File: src/rtl/cache_bus_arbiter_pkg.sv
//------------------------------------------------------------------------------
// Module   : cache_arb_pkg
// Purpose  : Shared state encodings, owner codes and defaults for the cache
//            bus arbiter.
// Revision : 1.0 - initial release
//------------------------------------------------------------------------------
`default_nettype none

package cache_arb_pkg;

   typedef enum logic [1:0] {
      R_IDLE = 2'd0,
      R_ADDR = 2'd1,
      R_DATA = 2'd2
   } rd_state_t;

   typedef enum logic [1:0] {
      W_IDLE = 2'd0,
      W_ADDR = 2'd1,
      W_RESP = 2'd2
   } wr_state_t;

   localparam logic OWN_I = 1'b0;
   localparam logic OWN_D = 1'b1;

   // 32-byte cache line
   localparam int LINE_OFF_DEF = 5;

endpackage

`default_nettype wire

File: src/rtl/cache_bus_arbiter_if.sv
//------------------------------------------------------------------------------
// Module   : cache_bus_arbiter_if
// Purpose  : Cache request / grant / response and bus adapter handshakes.
// Revision : 1.0 - initial release
//------------------------------------------------------------------------------
`default_nettype none

interface cache_bus_arbiter_if #(
   parameter int ADDR_W = 32
);
   logic              IReqValid;
   logic              IReqUncache;
   logic [ADDR_W-1:0] IReqAddr;
   logic              IReqReady;
   logic              IRespValid;

   logic              DReqValid;
   logic              DReqUncache;
   logic [ADDR_W-1:0] DReqAddr;
   logic              DReqReady;
   logic              DRespValid;

   logic              DWrValid;
   logic              DWrUncache;
   logic [ADDR_W-1:0] DWrAddr;
   logic              DWrReady;
   logic              DWrDone;

   logic              BusRdValid;
   logic [ADDR_W-1:0] BusRdAddr;
   logic              BusRdUncache;
   logic              BusRdSel;
   logic              BusRdAccept;
   logic              BusRdDone;

   logic              BusWrValid;
   logic [ADDR_W-1:0] BusWrAddr;
   logic              BusWrUncache;
   logic              BusWrAccept;
   logic              BusWrDone;

   // Arbiter side
   modport master (
      input  IReqValid, IReqUncache, IReqAddr,
      output IReqReady, IRespValid,
      input  DReqValid, DReqUncache, DReqAddr,
      output DReqReady, DRespValid,
      input  DWrValid, DWrUncache, DWrAddr,
      output DWrReady, DWrDone,
      output BusRdValid, BusRdAddr, BusRdUncache, BusRdSel,
      input  BusRdAccept, BusRdDone,
      output BusWrValid, BusWrAddr, BusWrUncache,
      input  BusWrAccept, BusWrDone
   );

   // Cache / adapter side
   modport slave (
      output IReqValid, IReqUncache, IReqAddr,
      input  IReqReady, IRespValid,
      output DReqValid, DReqUncache, DReqAddr,
      input  DReqReady, DRespValid,
      output DWrValid, DWrUncache, DWrAddr,
      input  DWrReady, DWrDone,
      input  BusRdValid, BusRdAddr, BusRdUncache, BusRdSel,
      output BusRdAccept, BusRdDone,
      input  BusWrValid, BusWrAddr, BusWrUncache,
      output BusWrAccept, BusWrDone
   );

endinterface

`default_nettype wire

File: src/rtl/cache_bus_arbiter_rd_grant_pick.sv
//------------------------------------------------------------------------------
// Module   : rd_grant_pick
// Purpose  : Combinational read winner select; one-hot {DCache, ICache} grant.
// Revision : 1.0 - initial release
//------------------------------------------------------------------------------
`default_nettype none

module rd_grant_pick (
   input  logic       i_i_valid,
   input  logic       i_d_elig,
   input  logic       i_starve_full,
   output logic [1:0] o_grant
);

   // ICache has priority unless the DCache has waited out the starvation limit
   always_comb begin
      o_grant = 2'b00;
      if (i_i_valid && i_d_elig) begin
         o_grant = i_starve_full ? 2'b10 : 2'b01;
      end else if (i_i_valid) begin
         o_grant = 2'b01;
      end else if (i_d_elig) begin
         o_grant = 2'b10;
      end
   end

endmodule

`default_nettype wire

File: src/rtl/cache_bus_arbiter.sv
//------------------------------------------------------------------------------
// Module   : cache_bus_arbiter
// Purpose  : ICache/DCache read arbiter and DCache write sequencer in front of
//            a single bus adapter. CACHE_ARB_RAW_CHECK_EN enables blocking of
//            DCache reads that would overtake a pending write.
// Revision : 1.0 - initial release
//------------------------------------------------------------------------------
`default_nettype none

module cache_bus_arbiter
   import cache_arb_pkg::*;
#(
   parameter int ADDR_W     = 32,
   parameter int LINE_OFF   = LINE_OFF_DEF,
   parameter int STARVE_MAX = 4
) (
   input  logic                Clk,
   input  logic                Rest,
   cache_bus_arbiter_if.master bus
);

   localparam int                 c_CNT_W      = $clog2(STARVE_MAX + 1);
   localparam logic [c_CNT_W-1:0] c_STARVE_MAX = c_CNT_W'(STARVE_MAX);
   localparam logic [c_CNT_W-1:0] c_CNT_ONE    = c_CNT_W'(1);

   rd_state_t           r_rd_state;
   logic [ADDR_W-1:0]   r_rd_addr;
   logic                r_rd_unc;
   logic                r_rd_owner;
   logic                r_rd_valid;

   wr_state_t           r_wr_state;
   logic [ADDR_W-1:0]   r_wr_addr;
   logic                r_wr_unc;
   logic                r_wr_valid;

   logic [c_CNT_W-1:0]  r_starve_cnt;

   logic                w_rd_idle;
   logic                w_wr_grant;
   logic                w_hazard;
   logic                w_i_valid;
   logic                w_d_elig;
   logic [1:0]          w_rd_grant;

   // Grants are suppressed while reset is held so every output reads 0
   assign w_rd_idle  = !Rest && (r_rd_state == R_IDLE);
   assign w_wr_grant = !Rest && (r_wr_state == W_IDLE) && bus.DWrValid;

`ifdef CACHE_ARB_RAW_CHECK_EN
   logic                w_wr_pending;
   logic [ADDR_W-1:0]   w_pend_addr;

   // A write granted this cycle already counts as pending, so it beats a
   // same-cycle read of its line
   assign w_wr_pending = (r_wr_state != W_IDLE) || w_wr_grant;
   assign w_pend_addr  = (r_wr_state != W_IDLE) ? r_wr_addr : bus.DWrAddr;
   assign w_hazard     = w_wr_pending &&
                         (bus.DReqUncache ||
                          (w_pend_addr[ADDR_W-1:LINE_OFF] == bus.DReqAddr[ADDR_W-1:LINE_OFF]));
`else
   assign w_hazard = 1'b0;
`endif

   assign w_i_valid = w_rd_idle && bus.IReqValid;
   assign w_d_elig  = w_rd_idle && bus.DReqValid && !w_hazard;

   rd_grant_pick u_rd_grant_pick (
      .i_i_valid     (w_i_valid),
      .i_d_elig      (w_d_elig),
      .i_starve_full (r_starve_cnt == c_STARVE_MAX),
      .o_grant       (w_rd_grant)
   );

   // Read sequencer
   always_ff @(posedge Clk) begin
      if (Rest) begin
         r_rd_state <= R_IDLE;
         r_rd_addr  <= '0;
         r_rd_unc   <= 1'b0;
         r_rd_owner <= OWN_I;
         r_rd_valid <= 1'b0;
      end else begin
         case (r_rd_state)
            R_IDLE: begin
               if (w_rd_grant[1]) begin
                  r_rd_state <= R_ADDR;
                  r_rd_addr  <= bus.DReqAddr;
                  r_rd_unc   <= bus.DReqUncache;
                  r_rd_owner <= OWN_D;
                  r_rd_valid <= 1'b1;
               end else if (w_rd_grant[0]) begin
                  r_rd_state <= R_ADDR;
                  r_rd_addr  <= bus.IReqAddr;
                  r_rd_unc   <= bus.IReqUncache;
                  r_rd_owner <= OWN_I;
                  r_rd_valid <= 1'b1;
               end
            end
            R_ADDR: begin
               if (bus.BusRdAccept) begin
                  r_rd_state <= R_DATA;
                  r_rd_valid <= 1'b0;
               end
            end
            R_DATA: begin
               if (bus.BusRdDone) begin
                  r_rd_state <= R_IDLE;
               end
            end
            default: begin
               r_rd_state <= R_IDLE;
               r_rd_valid <= 1'b0;
            end
         endcase
      end
   end

   // Write sequencer
   always_ff @(posedge Clk) begin
      if (Rest) begin
         r_wr_state <= W_IDLE;
         r_wr_addr  <= '0;
         r_wr_unc   <= 1'b0;
         r_wr_valid <= 1'b0;
      end else begin
         case (r_wr_state)
            W_IDLE: begin
               if (w_wr_grant) begin
                  r_wr_state <= W_ADDR;
                  r_wr_addr  <= bus.DWrAddr;
                  r_wr_unc   <= bus.DWrUncache;
                  r_wr_valid <= 1'b1;
               end
            end
            W_ADDR: begin
               if (bus.BusWrAccept) begin
                  r_wr_state <= W_RESP;
                  r_wr_valid <= 1'b0;
               end
            end
            W_RESP: begin
               if (bus.BusWrDone) begin
                  r_wr_state <= W_IDLE;
               end
            end
            default: begin
               r_wr_state <= W_IDLE;
               r_wr_valid <= 1'b0;
            end
         endcase
      end
   end

   // Consecutive ICache wins while a DCache read is waiting
   always_ff @(posedge Clk) begin
      if (Rest) begin
         r_starve_cnt <= '0;
      end else if (!bus.DReqValid || w_rd_grant[1]) begin
         r_starve_cnt <= '0;
      end else if (w_rd_grant[0] && (r_starve_cnt != c_STARVE_MAX)) begin
         r_starve_cnt <= r_starve_cnt + c_CNT_ONE;
      end
   end

   assign bus.IReqReady    = w_rd_grant[0];
   assign bus.DReqReady    = w_rd_grant[1];
   assign bus.DWrReady     = w_wr_grant;

   assign bus.IRespValid   = !Rest && (r_rd_state == R_DATA) && bus.BusRdDone && (r_rd_owner == OWN_I);
   assign bus.DRespValid   = !Rest && (r_rd_state == R_DATA) && bus.BusRdDone && (r_rd_owner == OWN_D);
   assign bus.DWrDone      = !Rest && (r_wr_state == W_RESP) && bus.BusWrDone;

   assign bus.BusRdValid   = r_rd_valid;
   assign bus.BusRdAddr    = r_rd_addr;
   assign bus.BusRdUncache = r_rd_unc;
   assign bus.BusRdSel     = r_rd_owner;

   assign bus.BusWrValid   = r_wr_valid;
   assign bus.BusWrAddr    = r_wr_addr;
   assign bus.BusWrUncache = r_wr_unc;

endmodule

`default_nettype wire

File: src/flat_wrapper.sv
// flat-port wrapper written by rule: the top's interface ports become plain ports
module cache_bus_arbiter_flat import cache_arb_pkg::*;
#(
   parameter int ADDR_W     = 32,
   parameter int LINE_OFF   = LINE_OFF_DEF,
   parameter int STARVE_MAX = 4
)
  (Clk, Rest, bus_IReqValid, bus_IReqUncache, bus_IReqAddr, bus_IReqReady, bus_IRespValid, bus_DReqValid, bus_DReqUncache, bus_DReqAddr, bus_DReqReady, bus_DRespValid, bus_DWrValid, bus_DWrUncache, bus_DWrAddr, bus_DWrReady, bus_DWrDone, bus_BusRdValid, bus_BusRdAddr, bus_BusRdUncache, bus_BusRdSel, bus_BusRdAccept, bus_BusRdDone, bus_BusWrValid, bus_BusWrAddr, bus_BusWrUncache, bus_BusWrAccept, bus_BusWrDone);
  cache_bus_arbiter_if #(.ADDR_W(ADDR_W)) bus_i ();
  input  logic Clk;
  input  logic Rest;
  input wire logic [$bits(bus_i.IReqValid)-1:0] bus_IReqValid;
  input wire logic [$bits(bus_i.IReqUncache)-1:0] bus_IReqUncache;
  input wire logic [$bits(bus_i.IReqAddr)-1:0] bus_IReqAddr;
  output wire logic [$bits(bus_i.IReqReady)-1:0] bus_IReqReady;
  output wire logic [$bits(bus_i.IRespValid)-1:0] bus_IRespValid;
  input wire logic [$bits(bus_i.DReqValid)-1:0] bus_DReqValid;
  input wire logic [$bits(bus_i.DReqUncache)-1:0] bus_DReqUncache;
  input wire logic [$bits(bus_i.DReqAddr)-1:0] bus_DReqAddr;
  output wire logic [$bits(bus_i.DReqReady)-1:0] bus_DReqReady;
  output wire logic [$bits(bus_i.DRespValid)-1:0] bus_DRespValid;
  input wire logic [$bits(bus_i.DWrValid)-1:0] bus_DWrValid;
  input wire logic [$bits(bus_i.DWrUncache)-1:0] bus_DWrUncache;
  input wire logic [$bits(bus_i.DWrAddr)-1:0] bus_DWrAddr;
  output wire logic [$bits(bus_i.DWrReady)-1:0] bus_DWrReady;
  output wire logic [$bits(bus_i.DWrDone)-1:0] bus_DWrDone;
  output wire logic [$bits(bus_i.BusRdValid)-1:0] bus_BusRdValid;
  output wire logic [$bits(bus_i.BusRdAddr)-1:0] bus_BusRdAddr;
  output wire logic [$bits(bus_i.BusRdUncache)-1:0] bus_BusRdUncache;
  output wire logic [$bits(bus_i.BusRdSel)-1:0] bus_BusRdSel;
  input wire logic [$bits(bus_i.BusRdAccept)-1:0] bus_BusRdAccept;
  input wire logic [$bits(bus_i.BusRdDone)-1:0] bus_BusRdDone;
  output wire logic [$bits(bus_i.BusWrValid)-1:0] bus_BusWrValid;
  output wire logic [$bits(bus_i.BusWrAddr)-1:0] bus_BusWrAddr;
  output wire logic [$bits(bus_i.BusWrUncache)-1:0] bus_BusWrUncache;
  input wire logic [$bits(bus_i.BusWrAccept)-1:0] bus_BusWrAccept;
  input wire logic [$bits(bus_i.BusWrDone)-1:0] bus_BusWrDone;
  assign bus_i.IReqValid = bus_IReqValid;
  assign bus_i.IReqUncache = bus_IReqUncache;
  assign bus_i.IReqAddr = bus_IReqAddr;
  assign bus_IReqReady = bus_i.IReqReady;
  assign bus_IRespValid = bus_i.IRespValid;
  assign bus_i.DReqValid = bus_DReqValid;
  assign bus_i.DReqUncache = bus_DReqUncache;
  assign bus_i.DReqAddr = bus_DReqAddr;
  assign bus_DReqReady = bus_i.DReqReady;
  assign bus_DRespValid = bus_i.DRespValid;
  assign bus_i.DWrValid = bus_DWrValid;
  assign bus_i.DWrUncache = bus_DWrUncache;
  assign bus_i.DWrAddr = bus_DWrAddr;
  assign bus_DWrReady = bus_i.DWrReady;
  assign bus_DWrDone = bus_i.DWrDone;
  assign bus_BusRdValid = bus_i.BusRdValid;
  assign bus_BusRdAddr = bus_i.BusRdAddr;
  assign bus_BusRdUncache = bus_i.BusRdUncache;
  assign bus_BusRdSel = bus_i.BusRdSel;
  assign bus_i.BusRdAccept = bus_BusRdAccept;
  assign bus_i.BusRdDone = bus_BusRdDone;
  assign bus_BusWrValid = bus_i.BusWrValid;
  assign bus_BusWrAddr = bus_i.BusWrAddr;
  assign bus_BusWrUncache = bus_i.BusWrUncache;
  assign bus_i.BusWrAccept = bus_BusWrAccept;
  assign bus_i.BusWrDone = bus_BusWrDone;
  cache_bus_arbiter #(.ADDR_W(ADDR_W), .LINE_OFF(LINE_OFF), .STARVE_MAX(STARVE_MAX)) u_core (.Clk(Clk), .Rest(Rest), .bus(bus_i));
endmodule
File: config.mk
export PLATFORM = asap7
export DESIGN_NAME = cache_bus_arbiter_flat
export DESIGN_NICKNAME = d
export VERILOG_FILES = /design/src/rtl/cache_bus_arbiter_pkg.sv /design/src/rtl/cache_bus_arbiter_if.sv /design/src/rtl/cache_bus_arbiter_rd_grant_pick.sv /design/src/rtl/cache_bus_arbiter.sv /design/src/flat_wrapper.sv
export SDC_FILE = /design/constraint.sdc
export NUM_CORES = 1
export LEC_CHECK = 0
export BUFFER_PORTS_ARGS = -buffer_cell BUFx2_ASAP7_75t_R
export CAP_MARGIN = 20
export CORE_UTILIZATION = 28
export CORNER = BC
export DETAILED_ROUTE_END_ITERATION = 7
export SETUP_SLACK_MARGIN = 30.0
export SYNTH_ARGS = -nofsm -noshare
export SYNTH_HDL_FRONTEND = slang
export SYNTH_SLANG_ARGS = --single-unit
File: constraint.sdc
# times in ps, capacitances in fF
create_clock -name Clk -period 316 [get_ports Clk]
set_input_delay 0 -clock Clk [delete_from_list [all_inputs] [get_ports Clk]]
set_output_delay 0 -clock Clk [all_outputs]
set_load 3 [all_outputs]
# Word-level counts from Yosys, hierarchy flattened
# Cells that the tools add are included.
[word_totals]
reg_bits = 76
in_bits = 108
wordCells = 78
[op_classes]
addsub = 1
n_eq_ne = 12
muxes = 26
bitwise_logic = 3
reduce_logical = 26
[op_table]
columns = ["cell", "n"]
rows = [
  ["$mux W32", 2],
  ["$mux W2", 11],
  ["$logic_and A1 B1 Y1", 13],
  ["$pmux W2 S3", 2],
  ["$reduce_and A3 Y1", 4],
  ["$ne A2 B2 Y1 const B", 5],
  ["$mux W1", 9],
  ["$pmux W1 S3", 2],
  ["$eq A2 B1 Y1 const B", 2],
  ["$eq A2 B2 Y1 const B", 2],
  ["$logic_not A2 Y1", 2],
  ["$reduce_and A2 Y1", 2],
  ["$add A3 B1 Y3 const B", 1],
  ["$eq A3 B3 Y1 const B", 1],
  ["$ne A3 B1 Y1 const B", 1],
  ["$ne A3 B3 Y1 const B", 1],
  ["$not A1 Y1", 3],
  ["$logic_not A1 Y1", 2],
  ["$reduce_bool A2 Y1", 1],
  ["$reduce_or A2 Y1", 1],
  ["$logic_or A1 B1 Y1", 1],
]

# Depth between registers and ports, before layout
# Gate-level depths: netlist of run 1.
[logic_depth]
word_depth = 9
mapped_depth = 8
mapped_depth_nobuf = 5

# Cells and area by module
# A second synthesis of run 1 with hierarchy kept.
[unflattened]
hier_cells = 425
hier_area_um2 = 50.549
[by_module_without_submodules]
columns = ["module", "n_inst", "cells_each", "area_each_um2"]
rows = [
  ["cache_bus_arbiter", 1, 422, 50.272],
  ["rd_grant_pick", 1, 3, 0.277],
]

# Least setup slack after synthesis of run 1
# No wires, ideal clock.
[synth_path]
path_type = "register to register"
from = "register u_core.r_rd_state[1]"
to = "register u_core.r_rd_addr[0] (netlist: u_core.bus.BusRdAddr[0])"
arrival_time_ps = 172.9
required_time_ps = 300.8
slack_ps = 127.9
path_stages_with_launch = 7
path_buffers = 1
synth_period_minus_slack_ps = 188.1
path_cell_list = "DFFHQNx1 INVx1 OR4x2 OR2x6 INVx3 BUFx2 OA211x2"
[synth_between]
elab_chain_cells = 8
word_cells_on_any_way = 11
classes_between = "mux: 4; reduce/logical: 7"
[synth_rtl]
columns = ["element", "line", "text"]
rows = [
  ["start: declaration", "cache_bus_arbiter.sv:26", "rd_state_t r_rd_state;"],
  ["start signal: assignment", "cache_bus_arbiter.sv:78", "r_rd_state <= R_IDLE;"],
  ["start signal: assignment", "cache_bus_arbiter.sv:87", "r_rd_state <= R_ADDR;"],
  ["start signal: assignment", "cache_bus_arbiter.sv:93", "r_rd_state <= R_ADDR;"],
  ["$logic_not A2 Y1 *", "cache_bus_arbiter.sv:47, cache_bus_arbiter.sv:84", ""],
  ["$logic_and A1 B1 Y1", "cache_bus_arbiter.sv:47", "assign w_rd_idle = !Rest && (r_rd_state == R_IDLE);"],
  ["$logic_and A1 B1 Y1", "cache_bus_arbiter.sv:66", "assign w_d_elig = w_rd_idle && bus.DReqValid && !w_hazard;"],
  ["$mux W2", "cache_bus_arbiter_rd_grant_pick.sv:22", "end else if (i_d_elig) begin"],
  ["$mux W2", "cache_bus_arbiter_rd_grant_pick.sv:20", "end else if (i_i_valid) begin"],
  ["$mux W2", "cache_bus_arbiter_rd_grant_pick.sv:18", "if (i_i_valid && i_d_elig) begin"],
  ["$reduce_bool A2 Y1 (no source line)", "--", ""],
  ["$reduce_and A2 Y1 (no source line)", "--", ""],
  ["end signal: assignment", "cache_bus_arbiter.sv:88", "r_rd_addr <= bus.DReqAddr;"],
  ["end signal: assignment", "cache_bus_arbiter.sv:94", "r_rd_addr <= bus.IReqAddr;"],
  ["end: declaration", "cache_bus_arbiter.sv:27", "logic [ADDR_W-1:0] r_rd_addr;"],
]
# Every way passes the cells marked *; elsewhere a longest branch is shown, timed or not.
# A chain may end at the register's enable or synchronous reset.

# Final worst setup path of run 1
[layout_path]
from = "register u_core.r_starve_cnt[0]"
to = "output port bus_DReqReady"
[layout_between]
elab_chain_cells = 3
[layout_rtl]
columns = ["element", "line", "text"]
rows = [
  ["start: declaration", "cache_bus_arbiter.sv:37", "logic [c_CNT_W-1:0] r_starve_cnt;"],
  ["start signal: assignment", "cache_bus_arbiter.sv:162", "r_starve_cnt <= r_starve_cnt + c_CNT_ONE;"],
  ["$eq A3 B3 Y1", "cache_bus_arbiter.sv:71", ".i_starve_full (r_starve_cnt == c_STARVE_MAX),"],
  ["$mux W2", "cache_bus_arbiter_rd_grant_pick.sv:19", "o_grant = i_starve_full ? 2'b10 : 2'b01;"],
  ["$mux W2", "cache_bus_arbiter_rd_grant_pick.sv:18", ""],
  ["end: declaration", "flat_wrapper.sv:20", "output wire logic [$bits(bus_i.DReqReady)-1:0] bus_DReqReady;"],
]
# Every way passes these cells.

==> results of run 1 <==
## flip-flops by register name (all words and copies together), names as in the netlist
| register | cells |
|---|---|
| u_core.bus.BusRdSel | 1 |
| u_core.bus.BusRdAddr | 32 |
| u_core.r_starve_cnt | 3 |
| u_core.bus.BusWrUncache | 1 |
| u_core.bus.BusWrAddr | 32 |
| u_core.r_rd_state | 2 |
| u_core.bus.BusWrValid | 1 |
| u_core.r_wr_state | 2 |
| u_core.bus.BusRdValid | 1 |
| u_core.bus.BusRdUncache | 1 |
## routing by layer
metal	up-vias	part of all wire (%)	global-route usage, %
M1	2352	-	-
M2	3017	36	17.6
M3	498	45	13.8
M4	69	15	4.45
M5	0	3.4	2.06
M6	0	0	0
M7	-	0	0
## layout by cell type (no fill, tap or decap), drive strengths merged
cell / Yosys / final
BUF: 36 / 485
INV: 82 / 84
DFFHQN: 76 / 76
OA21: 38 / 38
AND3: 37 / 37
OR4: 36 / 36
OA211: 35 / 35
AO21: 34 / 34
OR2: 34 / 34
AND4: 4 / 4
OR3: 4 / 4
NOR2: 3 / 3
AND2: 3 / 3
NAND2: 3 / 3
AND5: 2 / 2
NAND3: 1 / 1
OAI21: 1 / 1
OAI22: 1 / 1
AO22: 1 / 1
XNOR2: 1 / 1
AOI21: 1 / 1
## where the power goes
part           internal, uW  switching [uW]
Combinational           203             161
Sequential              410            13.3
Clock                   193             139
Total                   806             314
## per-stage QoR
stage	setup slack, ps	power, uW	utilization [%]
3_5_place_dp	94.4	703	35.9
3_3_place_gp	96.6	702	35.9
4_1_cts	56.1	1080	42.9
2_1_floorplan	128	629	-
6_report	54.1	1120	48.4
5_1_grt	46.0	1150	48.4
## final cells by class
cell class                      count  share of cell area [%]
Clock inverter                      2                   0.212
Timing Repair Buffer              471                    38.6
Inverter                           82                    4.08
Clock buffer                       14                    2.53
Multi-Input combinational cell    239                    26.4
Tap cell                          100                    3.27
Sequential cell                    76                    24.8
## worst paths after layout
path	cells after the start	end	slack, ps	from
hold / removal	5	u_core.r_rd_state[0]	3	bus_BusRdAccept
setup / recovery	5	bus_DReqReady	54	u_core.r_starve_cnt[0]
setup reg to reg	6	u_core.bus.BusRdAddr[9]	76	u_core.r_rd_state[0]
hold reg to reg	2	u_core.r_starve_cnt[0]	54	u_core.r_starve_cnt[0]
## logic make-up after synthesis
group / count (synthesis) / synth area share, %
DFF: 76 / 42.0
and+or+nand+nor: 127 / 22.7
buffers and inverters: 118 / 13.2
AOI/OAI and AO/OA: 111 / 21.7
xor gates and xnor gates: 1 / 0.304
## worst max-delay path, cell delays in order (launching register included)
cell and delay [ps]:
DFFHQNx1 51, NAND2x1 13, OA21x2 47, OR2x6 32, INVx3 15, BUFx2 33
==> impl_results.md, run 1 <==
* Final hold viol count at 0
* DR vias at about 5900
* Slew HR at about 49%
* Crit-path max FO at 35
* Post-route DRC at 0
* Fillers at 872
* Synth warn at 1
* Max Buffers Root-to-Sink at 2
* Die area at 247 um2
* Maximum vdd drop at around 4.3 mV
* CTS clk-pin slew, worst paths at between 15 and 20 ps
* Worst clock skew at ~2.8 ps
* Via/cell ratio at approximately 6
* RSZ-0062 raised after global routing: no
* Post-CTS Resized at 0
* Layout cell share with drive strength beyond 1 at between 60% and 70%
* Status: finished clean
* Seq/Total Area, Yosys at a little over two fifths
* Initial DRC Count at roughly 110
* Ports at ~180
* TNS Setup at 0 ps
* Final Max Slew Viols at 0
* # clock sinks at 76
* CTS root buf: BUFx4
* Power Dens Cells at around 13000 nW/um2
* Final ANT Viol Nets at 0
* Initial Utilization at between 20% and 30%
* Avg Inst Size Synth at approximately 0.12 um2
* Dominant synthesized flop cell: DFFHQNx1
* WL M2 at around 640 um
* Core area at ~180 um2
* Vias in the first global route at ~5000
* Die height at between 15 and 20 um
* Die Wd at roughly 16 um
* Syn_nets at between 500 and 600
* Post-Syn Area at between 50 and 60 um2
* Tightest Pin Transition at approximately 160 ps
* Placed Area at 66.2 um2
* Count leader, synth: INVx1
* Inst Count DP at 685
* Hold WS at between 2 and 3 ps
* Gpl congestion at approximately 0.56
* Yosys reg bits at 76
* Gate Count Post-Synth at between 400 and 500
* Post-route cell area at just under 90 um2
* Crit Path Class: flop to primary output
* Layout area overhead at 69.2%
* Clk Latency, worst-skew pair at 48 ps
* Final period util at 82.9%
* FMAX at 3820 MHz
* WL M4 at roughly 260 um
* Worst EP required at approximately 320 ps
* Overflow after GRT at 0
* Pin count of the biggest net entering global routing at between 70 and 80
* Share of the synthesized area in the top cell type at a little over two fifths
* Global Route Usage Sum at approximately 7.7%
* Multi-input logic area at between 20 and 25 um2
* # H-tree levels at 3
* Hold-fix buffers, CTS at around 140
* LEAKAGE at ~0.055 uW
* First-pass GRT wire length at between 2000 and 2500 um
* Fin nets at between 900 and 1000
* Top cells by area, synth: DFFHQNx1 42%, OA211x2 7.7%, OA21x2 7.4%, OR4x1 6.8%, INVx1 6.6%
* Antenna cells at 0
* Synth async-reset ratio at 0%
* Register area at roughly 22 um2
* Tmin final at around 260 ps
* Drt wl/cell at 1.78 um
* Max-Cap Viols at 0
* HP Class: input port to flop
* Rows at 50
* Post-DP HPWL at around 1000 um
* CTS Buf Count at 9
* Arr. time, crit path at roughly 260 ps
* TritonCTS clock tree: done
* Final setup viols at 0
* Yosys cell types at 29
* Post-CTS Setup Bufs at 0
* Setup crit end kind: primary output
* Post-synth top area cell: DFFHQNx1
* WL M3 at around 800 um
* Synth top cells by count: 80 x INVx1, 76 x DFFHQNx1, 38 x OA21x2, 37 x AND3x1
* CP Launch Type: flop
* Non-Filler Instances at around 1000
* Total wire length at 1760 um
* Port Buffers at around 180
* DR pass1 iterations at 3
(Power assumes the default switching activity.)
==> run 2, diff against run 1 <==
==> constraint.sdc (replaced) <==
# times in ps, capacitances in fF
create_clock -name Clk -period 255 [get_ports Clk]
set_input_delay 0 -clock Clk [delete_from_list [all_inputs] [get_ports Clk]]
set_output_delay 0 -clock Clk [all_outputs]
set_load 3 [all_outputs]
==> run 2 against run 1 <==
Compared with the run above: clock power shrank 9.9%; non-clock buffer count grew 7; sequential share of layout area is essentially flat; critical path depth grew 1; clock skew shrank 0.13 ps; largest power group unchanged.
==> impl_results.md, run 2 (same netlist as run 1, synthesis figures left out) <==
* Rows at 50 (unchanged)
* Worst EP required at 300 ps (-16 ps)
* Maximum vdd drop at 3.30 mV (-23%)
* Vias in the first global route at 5180 (+3.3%)
* CTS Buf Count at 9 (unchanged)
* Post-route DRC at 0 (unchanged)
* Final period util at roughly 87%
* Worst clock skew at 2.67 ps (-0.131 ps)
* Clk Latency, worst-skew pair at 48 ps (about the same)
* Gpl congestion at 0.544 (-2.2%)
* Status: finished clean
* Setup slack, reg-to-reg at 32 ps (-44 ps)
* TritonCTS clock tree: done
* WL M3 at 836 um (+4.9%)
* Tightest Pin Transition at 151 ps (-10.6 ps)
* # clock sinks at 76 (unchanged)
* Total wire length at 1800 um (+2.3%)
* Drt wl/cell at 1.81 um (+1.5%)
* CP Launch Type: flop
* Setup ws final at 32.2 ps (-21.9 ps)
* Final Max Slew Viols at 0 (unchanged)
* Fin nets at 995 (+0.81%)
* CTS clk-pin slew, worst paths at 19 ps (about the same)
* WL M4 at 255 um (-1.9%)
* Most common cell after layout, fill and taps aside: BUFx2
* Layout area overhead at 69.4%
* Slew HR at 52.8% (+3.3 points)
* Antenna cells at 0 (unchanged)
* Finished Core Util at 48.4% (+0.055 points)
* Ports at 183 (unchanged)
* Pin count of the biggest net entering global routing at 76 (unchanged)
* DR pass1 iterations at 4 (+1)
* First-pass GRT wire length at 2500 um (+1.6%)
* Initial Utilization at 28.6% (unchanged)
* TNS Setup at 0 ps (unchanged)
* # H-tree levels at 3 (unchanged)
* Initial DRC Count at 147 (+36%)
* Worst reg2reg path endpoint: u_core.bus.BusRdAddr[5]
* HP Class: input port to flop
* Crit-path max FO at 34 (-2.9%)
* DR vias at 5893 (-0.72%)
* Die Wd at 15.7 um (unchanged)
* WL M2 at 633 um (-0.94%)
* Hold endpoint: u_core.r_starve_cnt[1]
* Setup crit end kind: flop
* RSZ-0062 raised after global routing: yes
* Final hold viol count at 0 (unchanged)
* Overflow after GRT at 0 (unchanged)
* Tmin final at 223 ps
* Max-Cap Viols at 0 (unchanged)
* Layout cell share with drive strength beyond 1 at 68.8% (+0.62 points)
* Die area at 247 um2 (unchanged)
* Place WS at 46.2 ps (-48.2 ps)
* LEAKAGE at 0.0553 uW (+0.28%)
* Min-delay src: Rest
* Most frequent cells in the layout: 467 x BUFx2, 79 x INVx1, 73 x DFFHQNx1, 39 x OA21x2, 37 x AND3x1
* Post-DP HPWL at 1030 um (+1.3%)
* Arr. time, crit path at 268 ps (+6 ps)
* Reg2reg start: u_core.r_rd_state[0]
* Global Route Usage Sum at 7.79% (+0.079 points)
* Max Buffers Root-to-Sink at 2 (unchanged)
* FMAX at approximately 4500 MHz
* Core area at 184 um2 (unchanged)
* Power Dens Cells at 14300 nW/um2 (+14%)
* Final setup viols at 0 (unchanged)
* Port Buffers at 182 (unchanged)
* R2r worst-path depth at 6 (unchanged)
* Final ANT Viol Nets at 0 (unchanged)
* Hold Path Cell Cnt at 5 (unchanged)
* Crit Path Class: flop to flop
* Die height at 15.7 um (unchanged)
* Via/cell ratio at 5.94 (-1.5%)
* CTS root buf: BUFx4
## run 2: final cells by class
class / instances / area (um2)
multi-input combinational: 240 / 23.7
clock inverter: 5 / 0.423
clock buffer: 11 / 1.22
tap: 100 / 2.92
fill: 826 / 95.1
inverter: 82 / 3.67
sequential: 76 / 22.2
timing repair buffer: 478 / 35.2
## run 2: routing by layer
metal | vias to the layer above | track usage (%) | share of wire [%]
M7 | - | 0 | 0
M2 | 2987 | 17.0 | 35
M6 | 0 | 0 | 0
M1 | 2370 | - | -
M4 | 79 | 4.25 | 14
M3 | 457 | 14.6 | 47
M5 | 0 | 2.31 | 3.9
## run 2: what timing repair did
item                                   in CTS  in global routing
pin swaps                                   0                  1
setup buffers                               2                  1
hold buffers                              142                142
gates resized for setup                     3                  3
setup endpoints to repair                   1                  2
endpoints found under the hold margin      75                 69
gates cloned                                1                  0
## run 2: worst max path at each step
| stage | from | to | slack (ps) | cells past startpoint |
|---|---|---|---|---|
| 6_report | u_core.r_rd_state[0] | u_core.bus.BusRdAddr[5] | 32 | 6 |
| 5_1_grt | u_core.r_rd_state[0] | u_core.bus.BusRdAddr[6] | 27 | 6 |
| 4_1_cts | u_core.r_starve_cnt[0] | bus_DReqReady | 31 | 5 |
| 3_5_place_dp | u_core.r_rd_state[1] | u_core.bus.BusRdAddr[27] | 46 | 5 |
| 3_3_place_gp | u_core.r_rd_state[1] | u_core.bus.BusRdAddr[27] | 50 | 5 |
| 2_1_floorplan | u_core.r_rd_state[1] | u_core.bus.BusRdAddr[0] | 67 | 6 |
## run 2: worst max-delay path: stages (launching register included)
cell and delay, ps:
DFFHQNx2 47, BUFx3 20, OA211x2 33, BUFx3 28
OA21x2 32, OA211x2 27, BUFx2 14
## run 2: where the power goes
part | total, uW | internal [uW] | switching (uW)
sequential | 524 | 509 | 15.2
combinational | 458 | 256 | 202
clock | 299 | 128 | 171
total | 1280 | 893 | 389
## run 2: metrics by stage
stage	cell area (um2)	hold WS [ps]	cells	total power, uW
3_3_place_gp	66.5	15.5	688	873
4_1_cts	78.9	-16.3	849	1230
5_1_grt	89.3	1.55	992	1320
6_report	89.3	3.51	992	1280
2_1_floorplan	52.7	3.58	433	780
3_5_place_dp	66.5	15.5	688	874
==> run 3, diff against run 2 <==
==> constraint.sdc (replaced) <==
# times in ps, capacitances in fF
create_clock -name Clk -period 209 [get_ports Clk]
set_input_delay 0 -clock Clk [delete_from_list [all_inputs] [get_ports Clk]]
set_output_delay 0 -clock Clk [all_outputs]
set_load 3 [all_outputs]
==> run 3 against run 2 <==
Compared with the run above: global-route usage barely moved; clock-buffer cell count rose by 2; largest cell class unchanged; critical path type unchanged; final cell count rose by 1.9%.
==> impl_results.md, run 3 (same netlist as run 1, synthesis figures left out) <==
* Status: finished clean
* Critical Path Slowest Stage Cell: DFFHQNx2
* WL M2 at 681 um (+7.6%)
* Post-route DRC at 0 (unchanged)
* WL M3 at 878 um (+5.0%)
* Layout area overhead at 76.2%
* CTS root buf: BUFx4
* Core area at 184 um2 (unchanged)
* Seq pwr share at 37.7% (-3.2 points)
* Clock power share at 28.9% (+5.5 points)
* Die Wd at 15.7 um (unchanged)
* Final hold viol count at 0 (unchanged)
* Power Dens Cells at 18200 nW/um2 (+27%)
* Setup crit end kind: flop
* Max Buffers Root-to-Sink at 2 (unchanged)
* Global Route Usage Sum at 7.81% (+0.017 points)
* FMAX at 5210 MHz (+16%)
* Initial DRC Count at 152 (+3.4%)
* Worst EP required at 255 ps (-45 ps)
* Final ANT Viol Nets at 0 (unchanged)
* HP Class: input port to flop
* Slew HR at 78.5% (+26 points)
* Most frequent cells in the layout: 462 x BUFx2, 76 x INVx1, 73 x DFFHQNx1, 38 x OA21x2, 37 x AND3x1
* Drt wl/cell at 1.85 um (+2.4%)
* Clk Latency, worst-skew pair at 48 ps (about the same)
* Port Buffers at 182 (unchanged)
* Worst clock skew at 3.09 ps (+0.417 ps)
* Arr. time, crit path at 238 ps (-30 ps)
* DR pass1 iterations at 3 (-1)
* # H-tree levels at 3 (unchanged)
* Crit Path Class: flop to flop
* Maximum vdd drop at 4.95 mV (+50%)
* Final setup viols at 0 (unchanged)
* Max-Cap Viols at 0 (unchanged)
* Vias in the first global route at 5077 (-2.0%)
* RSZ-0062 raised after global routing: yes
* NetSw at 481 uW (+24%)
* Overflow after GRT at 0 (unchanged)
* TritonCTS clock tree: done
* Rows at 50 (unchanged)
* Ports at 183 (unchanged)
* Tightest Pin Transition at 68.8 ps (-82.4 ps)
* TNS Setup at 0 ps (unchanged)
* Crit-path max cell delay at 47 ps (about the same)
* Fin nets at 1014 (+1.9%)
* Switching part of the total at 28.4% (-1.9 points)
* Crit-path max FO at 33 (-2.9%)
* Fillers at 794 (-3.9%)
* Layout cell share with drive strength beyond 1 at 69.9% (+1.1 points)
* Gpl congestion at 0.554 (+1.7%)
* LEAKAGE at 0.0595 uW (+7.5%)
* WL M4 at 244 um (-4.3%)
* Most common cell after layout, fill and taps aside: BUFx2
* Die height at 15.7 um (unchanged)
* Tot Pwr at 1690 uW (+32%)
* Antenna cells at 0 (unchanged)
* Initial Utilization at 28.6% (unchanged)
* Tmin final at 192 ps (-30.8 ps)
* CP Launch Type: flop
* Post-DP HPWL at 1040 um (+0.11%)
* Total wire length at 1870 um (+4.3%)
* Pin count of the biggest net entering global routing at 35 (-54%)
* Final Max Slew Viols at 0 (unchanged)
* DR vias at 6022 (+2.2%)
* Die area at 247 um2 (unchanged)
* Pint at 1210 uW (+35%)
* CTS clk-pin slew, worst paths at 19 ps (about the same)
* Crit-path cells: INVx2 -> OR4x2 -> BUFx6f -> BUFx12f -> OR4x1 -> OA211x2
* # clock sinks at 76 (unchanged)
* Via/cell ratio at 5.96 (+0.27%)
* CTS Buf Count at 9 (unchanged)
* First-pass GRT wire length at 2480 um (-0.64%)
* Final period util at 91.8% (+4.5 points)
* Power share of the combinational group at 33.3% (-2.4 points)
-- run 3: cell count changes in the layout (fill, tap and decap cells not counted), moves of 2 or more --
cell / delta
BUFx6f: +4
INVx2: +3
BUFx12f: +3
BUFx2: -5
BUFx24: +2
BUFx3: +13
INVx1: -3
BUFx4f: +4
INVx5: -2
-- run 3: per-stage QoR --
stage	hold slack, ps	instances	area [um2]	util [%]	setup slack, ps
2_1_floorplan	3.58	433	53.0	-	24.5
3_3_place_gp	15.5	690	66.8	36.2	21.3
3_5_place_dp	15.6	690	66.8	36.2	20.0
4_1_cts	-16.2	866	82.0	44.5	25.0
5_1_grt	0.173	1011	92.9	50.4	15.6
6_report	2.20	1011	92.9	50.4	17.1
-- run 3: path summary, 6_finish.rpt --
check | cells past startpoint | slack, ps | startpoint | end
worst min-delay path | 6 | 2 | bus_BusRdAccept | u_core.r_rd_state[1]
worst max-delay path | 6 | 17 | u_core.r_rd_state[1] | u_core.bus.BusRdAddr[4]
worst min register to register | 3 | 53 | u_core.bus.BusWrAddr[20] | u_core.bus.BusWrAddr[20]
worst max register to register | 6 | 17 | u_core.r_rd_state[1] | u_core.bus.BusRdAddr[4]
-- run 3: worst max-delay path: cells and delay by family (launching register included) --
family / cells / cell delay (ps)
AOI/OAI and AO/OA: 1 / 26
buffers and inverters: 3 / 35
and+or+nand+nor: 2 / 67
DFF: 1 / 47
-- run 3: what timing repair did --
action                                  in CTS  in global routing
endpoints found under the setup margin      36                 52
pin swaps                                    3                  4
gates cloned                                 2                  2
hold buffers                               145                138
gates resized for setup                     27                 11
setup buffers                               13                  5
endpoints found under the hold margin       76                 68
-- run 3: cell type report --
class                           instances  area (um2)  area share (%)
Timing Repair Buffer                  497        37.8            40.7
Clock inverter                          3       0.248           0.267
Sequential cell                        76        22.2            23.9
Inverter                               82        3.81            4.10
Tap cell                              100        2.92            3.14
Clock buffer                           13        2.10            2.26
Timing Repair inverter                  1      0.0875          0.0942
Multi-Input combinational cell        239        23.7            25.5
-- run 3: power groups by stage --
stage,clock network [uW],registers (uW),logic [uW]
after floorplan,0,657,297
after global placement,0,659,406
after detailed placement,0,659,407
after CTS,496,638,492
after global routing,510,640,585
final,489,638,564
-- run 3: layer usage --
layer	up-vias	part of all wire, %	GRT usage, %
M7	-	0	0
M6	0	0	0
M5	0	3.7	2.59
M4	71	13	4.04
M3	501	47	14.4
M2	3045	36	17.4
M1	2405	-	-
